--- src/rtl/sync_fifo_pkg.sv ---
// Shared helpers for the single-clock FIFO: count width and parameter legality.
package sync_fifo_pkg;

  // Occupancy runs 0..Depth inclusive, so one bit more than the address.
  function automatic int count_width(input int depth);
    return $clog2(depth) + 1;
  endfunction

  function automatic bit is_pow2(input int value);
    return (value >= 2) && ((value & (value - 1)) == 0);
  endfunction

  // Legal configurations: non-zero width, power-of-2 depth,
  // almost-full threshold in 1..Depth, almost-empty threshold in 0..Depth-1.
  function automatic bit params_ok(input int width, input int depth,
                                   input int af_thresh, input int ae_thresh);
    return (width >= 1) && is_pow2(depth) &&
           (af_thresh >= 1) && (af_thresh <= depth) &&
           (ae_thresh >= 0) && (ae_thresh <= depth - 1);
  endfunction

endpackage

--- src/rtl/fifo_ptr.sv ---
// Wrapping FIFO pointer: increments modulo 2**AddrWidth, synchronous clear.
module fifo_ptr #(
  parameter int AddrWidth = 4
) (
  input  logic                 clk,
  input  logic                 rst_n,
  input  logic                 clr,
  input  logic                 inc,
  output logic [AddrWidth-1:0] ptr
);

  // Clear wins over increment so a flush always lands both pointers on 0.
  always_ff @(posedge clk or negedge rst_n) begin
    if (!rst_n) begin
      ptr <= '0;
    end else if (clr) begin
      ptr <= '0;
    end else if (inc) begin
      ptr <= ptr + 1'b1;
    end
  end

endmodule

--- src/rtl/sync_fifo.sv ---
// Single-clock show-ahead FIFO with occupancy count, programmable
// almost-full/almost-empty flags, synchronous flush, full+read pass-through
// and sticky overflow/underflow flags.
module sync_fifo
  import sync_fifo_pkg::*;
#(
  parameter int Width             = 12,
  parameter int Depth             = 16,
  parameter int AlmostFullThresh  = Depth - 2,
  parameter int AlmostEmptyThresh = 2
) (
  input  logic                        clk,
  input  logic                        rst_n,
  input  logic                        flush,
  input  logic                        w,
  input  logic [Width-1:0]            wd,
  output logic                        wfull,
  output logic                        walmostfull,
  input  logic                        r,
  output logic [Width-1:0]            rd,
  output logic                        rempty,
  output logic                        ralmostempty,
  output logic [$clog2(Depth):0]      count,
  output logic                        overflow,
  output logic                        underflow
);

  localparam int AW = $clog2(Depth);
  localparam int CW = count_width(Depth);

  localparam logic [CW-1:0] DEPTH_C = CW'(Depth);
  localparam logic [CW-1:0] AF_C    = CW'(AlmostFullThresh);
  localparam logic [CW-1:0] AE_C    = CW'(AlmostEmptyThresh);

  if (!params_ok(Width, Depth, AlmostFullThresh, AlmostEmptyThresh)) begin : g_bad_params
    $error("sync_fifo: illegal parameters (Depth must be a power of 2 >= 2, thresholds in range)");
  end

  logic [Width-1:0] mem [Depth];
  logic [AW-1:0]    waddr;
  logic [AW-1:0]    raddr;
  logic             wacc;
  logic             racc;

  // Accept decode; a flush cycle accepts nothing. At full, a simultaneous
  // read frees the head slot so the write is taken as well.
  always_comb begin
    wacc = w & (~wfull | r) & ~flush;
    racc = r & ~rempty & ~flush;
  end

  fifo_ptr #(.AddrWidth(AW)) u_wptr (
    .clk   (clk),
    .rst_n (rst_n),
    .clr   (flush),
    .inc   (wacc),
    .ptr   (waddr)
  );

  fifo_ptr #(.AddrWidth(AW)) u_rptr (
    .clk   (clk),
    .rst_n (rst_n),
    .clr   (flush),
    .inc   (racc),
    .ptr   (raddr)
  );

  // Storage array; deliberately unreset so it maps to distributed RAM.
  // On a full pass-through waddr == raddr, so the new word lands in the
  // slot the head is leaving and becomes the tail.
  always_ff @(posedge clk) begin
    if (wacc) begin
      mem[waddr] <= wd;
    end
  end

  // Show-ahead read straight from the array.
  always_comb begin
    rd = mem[raddr];
  end

  // Occupancy register; full/empty come from here, not from pointer compare.
  always_ff @(posedge clk or negedge rst_n) begin
    if (!rst_n) begin
      count <= '0;
    end else if (flush) begin
      count <= '0;
    end else if (wacc && !racc) begin
      count <= count + 1'b1;
    end else if (racc && !wacc) begin
      count <= count - 1'b1;
    end
  end

  // Status flags decoded from the registered count.
  always_comb begin
    rempty       = (count == '0);
    wfull        = (count == DEPTH_C);
    walmostfull  = (count >= AF_C);
    ralmostempty = (count <= AE_C);
  end

  // Sticky error flags; only flush or reset clears them.
  always_ff @(posedge clk or negedge rst_n) begin
    if (!rst_n) begin
      overflow  <= 1'b0;
      underflow <= 1'b0;
    end else if (flush) begin
      overflow  <= 1'b0;
      underflow <= 1'b0;
    end else begin
      if (w && wfull && !r) begin
        overflow <= 1'b1;
      end
      if (r && rempty) begin
        underflow <= 1'b1;
      end
    end
  end

endmodule

--- config.mk ---
export PLATFORM = ihp-sg13g2
export DESIGN_NAME = sync_fifo
export DESIGN_NICKNAME = d
export VERILOG_FILES = /design/src/rtl/sync_fifo_pkg.sv /design/src/rtl/fifo_ptr.sv /design/src/rtl/sync_fifo.sv
export SDC_FILE = /design/constraint.sdc
export NUM_CORES = 1
export LEC_CHECK = 0
export BUFFER_PORTS_ARGS = -buffer_cell sg13g2_buf_2
export CORE_AREA = 18 18 236 239
export DETAILED_ROUTE_END_ITERATION = 10
export DIE_AREA = 0 0 254 257
export PLACE_DENSITY = 0.6
export SYNTH_ARGS = -nofsm -noshare
export SYNTH_HDL_FRONTEND = slang
export SYNTH_SLANG_ARGS = --single-unit
--- constraint.sdc ---
create_clock -name clk -period 1.48 [get_ports clk]
set_clock_uncertainty 0.05 [all_clocks]
set_input_delay 0.222 -clock clk [delete_from_list [all_inputs] [get_ports clk]]
set_output_delay 0.222 -clock clk [all_outputs]
set_load 0.005 [all_outputs]
======== After elaboration in Yosys (flattened, before gate mapping) ========
Memory sizes are Yosys's and may differ from the RTL's.
Index checks and enable logic that the tools add are counted.
operators by class
  reductions and logical operators ........ 14
  $add $sub $neg .......................... 4
  muxes and demuxes ....................... 13
  bitwise operators ....................... 8
  $lt $le $gt $ge ......................... 2
  equal/unequal tests ..................... 1
operator list
  cell                                                                                 count
  4-bit two-way mux                                                                    4
  5-bit two-way mux                                                                    3
  4-bit by 1-bit adder with 4-bit output, second input constant                        2
  2-bit nonzero test                                                                   4
  1-bit two-way mux                                                                    6
  5-bit by 1-bit adder with 5-bit output, second input constant                        1
  5-bit equality test, second input constant                                           1
  5-bit by 4-bit greater-or-equal comparator with 1-bit output, second input constant  1
  5-bit by 2-bit less-or-equal comparator with 1-bit output, second input constant     1
  1-bit logical AND                                                                    5
  5-bit logical NOT                                                                    1
  5-bit by 1-bit subtractor with 5-bit output, second input constant                   1
  1-bit AND                                                                            4
  1-bit logical NOT                                                                    3
  1-bit NOT                                                                            3
  3-bit nonzero test                                                                   1
  1-bit bitwise OR                                                                     1
storage, ports and cells
  memories ................................ 1
  word-level logic and storage cells ...... 48
  register bits after elaboration ......... 15
  input port bits ......................... 17
  output and inout port bits .............. 23
  RAM bits ................................ 192
memories
  memory  depth  bits a word  read ports  clocked after Yosys merged registers in  wr ports  RTL line         RTL
  mem     16     12           1           0                                        1         sync_fifo.sv:39  logic [Width-1:0] mem [Depth];

======== Depth between registers and ports, before layout ========
  word-level depth ........................ 10
  mapped depth ............................ 9
  gate-level depth less buffers ........... 5

======== Hierarchy ========
Synthesis repeated with hierarchy kept, for this count alone.
second synthesis, totals
  cell total of the unflattened synthesis .. 639
  area total of the unflattened synthesis .. 17811.9 um2
by module, submodules not included
  module     instances  seq. area each (um2)  cells an instance  area an instance (um2)
  sync_fifo  1          9748.8                609                17191.4
  fifo_ptr   2          196.0                 15                 310.3

======== Least setup slack after synthesis ========
No wires, ideal clock.
  path kind ............................... register to output
  start point ............................. register u_rptr.ptr[2]
  end point ............................... output rd[0]
  slack ................................... 0.105 ns
  cell stages (with the launch flop) ...... 5
  buffers on the path ..................... 3
  arrival ................................. 1.103 ns
  data required time ...................... 1.208 ns
  cell sequence ........................... dfrbpq_1 -> buf_1 -> buf_2 -> buf_2 -> mux4_1
between the ends
  longest elaborated chain between the ends .. 1
ends and longest elaborated chain
  what                     RTL line         RTL
  from (decl)              fifo_ptr.sv:9    output logic [AddrWidth-1:0] ptr
  from (signal assigned)   fifo_ptr.sv:19   ptr <= ptr + 1'b1;
  memory read 16 x 12 bit  --
  to (decl)                sync_fifo.sv:20  output logic [Width-1:0] rd,
No other way between the ends.

======== Worst setup path in the final report ========
  start point ............................. register u_rptr.ptr[1]
  end point ............................... output rd[2]
The elaborated chain is that of the path after synthesis.

==> summary.txt <==
Outcome
  – Status: complete, but fails checks
  – Failing checks: negative setup slack

Global route
  – Largest net degree at the start of global routing: 9
  – Initial antenna violation count: 0
  – GRT Overall Usage: 0.0640
  – Number of global-route vias before repair: 6305
  – First-pass GRT wire length: 47400 um
  – Grt total ovfl: 0

Placed design
  – GP Congestion: 0.459
  – HPWL after DPL: 22700 um
  – Dpl ws: -76.2 ps
  – Placed Cells: 917
  – Number of I/O port buffers: 39

Synth
  – Synth Instances: 665
  – Main synth FF type: dfrbpq_1
  – Distinct cell type count after synthesis: 38
  – Ys Warns: 1
  – Mapped Area: 18300 um2
  – Register area share after synthesis: 0.554
  – Mapped Avg Cell Area: 27.5 um2
  – Synth Register Bits: 207

Route
  – Via Count: 5654
  – Total Wirelength: 31700 um
  – Metal2 Routed Length: 17100 um
  – Drt drc: 0
  – DRT iter0 DRCs: 213
  – Vias/cell: 5.83
  – Routed length on Metal4: 138 um
  – Pre-antenna DRT Iters: 4
  – Final ANT Viol Nets: 0
  – Routed wl Metal3: 14400 um
  – Wirelength per Cell: 32.7 um

Final layout
  – Area delta synth->final: 19.3%
  – Post-Layout Cell Count: 970
  – Share of cells above drive strength 1: 0.157
  – Nets: 986
  – Diodes inserted: 0
  – Finished Core Util: 0.458

Floorplanning
  – DIE HEIGHT: 257 um
  – Starting Density: 0.384
  – Row Count: 58
  – # IOs: 40
  – Die Width: 254 um
  – DIE AREA: 65300 um2
  – Tap cell count: 0
  – Core Region: 47700 um2

Clock network
  – Clk buf depth: 3
  – Worst-Skew Late Latency: 300 ps
  – Hold Buf Count CTS: 0
  – Number of CTS-inserted buffers: 31
  – # H-tree levels: 2
  – CTS tree: built
  – Reg clk slew, reported paths: 30 ps
  – CTS Sinks: 207
  – Root Buffer: buf_8

STA
  – Worst slew pin tran: 339 ps
  – Minimum clock period: 1570 ps
  – Setup tns final: -606 ps
  – Final Max Slew Viols: 0
  – Period utilization: 1.06
  – Final worst slack: -92.0 ps
  – Fmax: 636 MHz
  – Unrepaired setup endpoints after global routing: true
  – Setup violators final: 11
  – Final Hold Viols: 0
  – Pins over their fanout limit: 0
  – Max_slew headroom: 0.865

Pwr
  – Power, Total: 16.1 mW
  – LEAKAGE: 1770 nW
  – Max VDD drop: 12.9 mV
  – Power Dens Cells: 737 nW/um2

Worst setup path
  – Worst Path Class, Setup: flip-flop to primary output
  – Endpoint class of the critical path: primary output
  – Max incr delay on CP: 240 ps
  – Slowest CP cell: dfrbpq_2
  – Max FO, Critical Path: 6
  – Worst EP arrival: 1300 ps
  – Most Frequent Cell on Critical Path: mux4_1
  – Critical path, cell by cell: buf_16, buf_8, mux4_1, mux4_1, buf_2
  – CP Launch Type: flip-flop
  – CP required: 1210 ps

Worst hold path
  – Hold Path Class: primary input to flip-flop

Run
  – Max cap viols: 0
## cells in the mapped netlist, types with 3 or more instances
cell             n  share of area
dfrbpq_1       207           0.55
mux2_1         193           0.19
mux4_1          59           0.12
buf_1           24         0.0095
buf_4           21          0.017
nor2_1          16         0.0063
buf_8           15          0.019
buf_2           13         0.0064
nand2_1         11         0.0044
dlygate4sd2_1   10         0.0079
inv_1            9         0.0027
nand3_1          9         0.0045
nor2b_1          8         0.0040
a21oi_1          7         0.0035
nor3_1           7         0.0035
nand4_1          6         0.0036
o21ai_1          6         0.0030
and2_1           5         0.0025
nand2_2          4         0.0024
xnor2_1          4         0.0032
xor2_1           4         0.0032
and4_2           3         0.0027
## timing repair
action,CTS,global route
pin swaps,1,6
resized for setup,26,9
setup buffers,10,10
hold endpoints to repair,0,0
endpoints found under the setup margin,12,71
## final cells by class
cell class / instances / area [um2]
clock buffers: 33 / 1390
clock inverters: 1 / 5.44
fillers: 2653 / 25900
inverters: 9 / 49.0
multi-input cells: 363 / 6920
flip-flops and latches: 207 / 10100
tie cells: 192 / 1390
repair buffers: 165 / 1920
## cell usage in the layout (no fill, tap or decap), types with 11 or more instances in the layout
master / count
nand2_1: 11
mux4_1: 59
buf_8: 17
buf_4: 14
nor2_1: 16
dfrbpq_1: 204
tiehi: 192
buf_16: 36
mux2_1: 193
buf_1: 67
buf_2: 64
## routing by layer
metal   global-route usage  share of wire  up-vias
Metal4                   0         0.0044        0
Metal1                   -              -     3056
Metal5                   0              0        -
Metal2               0.157           0.54     2567
Metal3               0.105           0.46       31
## metrics by stage
| step | area, um2 | hold slack (ps) |
|---|---|---|
| floorplan | 19700 | 219 |
| global placement | 19900 | 223 |
| finish | 21800 | 94.5 |
| global route | 21800 | 64.6 |
| detailed placement | 19900 | 226 |
| CTS | 21600 | 65.5 |
## final timing paths
check,start,to,slack (ps),depth (start not counted)
worst min-delay path,r,underflow$_DFFE_PN0P_,90,3
worst max register to register,count[2]$_DFFE_PN0P_,mem[9][8]$_DFFE_PP_,90,7
worst min register to register,overflow$_DFFE_PN0P_,overflow$_DFFE_PN0P_,230,2
max in group asynchronous,rst_n,u_rptr.ptr[3]$_DFFE_PN0P_,940,2
min in group asynchronous,rst_n,underflow$_DFFE_PN0P_,150,1
worst max-delay path,u_rptr.ptr[1]$_DFFE_PN0P_,rd[2],-90,5
## registers in the layout, summed over array words and instances (netlist names)
| signal | flops |
|---|---|
| count | 5 |
| mem | 192 |
| overflow | 1 |
| u_rptr.ptr | 4 |
| u_wptr.ptr | 4 |
| underflow | 1 |
## worst max-delay path: cells and delay by family, from the launching register on
family / cells / cell delay [ps]
flops: 1 / 240
buf+inv: 3 / 300
mux: 2 / 460
## logic make-up after synthesis
| logic type | Yosys count | share of synthesized area |
|---|---|---|
| DFF | 207 | 0.554 |
| muxes | 254 | 0.317 |
| xor gates and xnor gates | 8 | 0.00635 |
| and+or+nand+nor | 84 | 0.0454 |
| AOI/OAI and AO/OA | 17 | 0.00922 |
| other | 1 | 0.000397 |
| buffers and inverters | 94 | 0.0676 |
## where the power goes
part	switching, mW	total (mW)	internal (mW)
Sequential	0.193	8.46	8.26
Clock	1.60	4.58	2.98
Combinational	1.10	3.04	1.94
Total	2.89	16.1	13.2
Power figures use the tool's default switching activity.
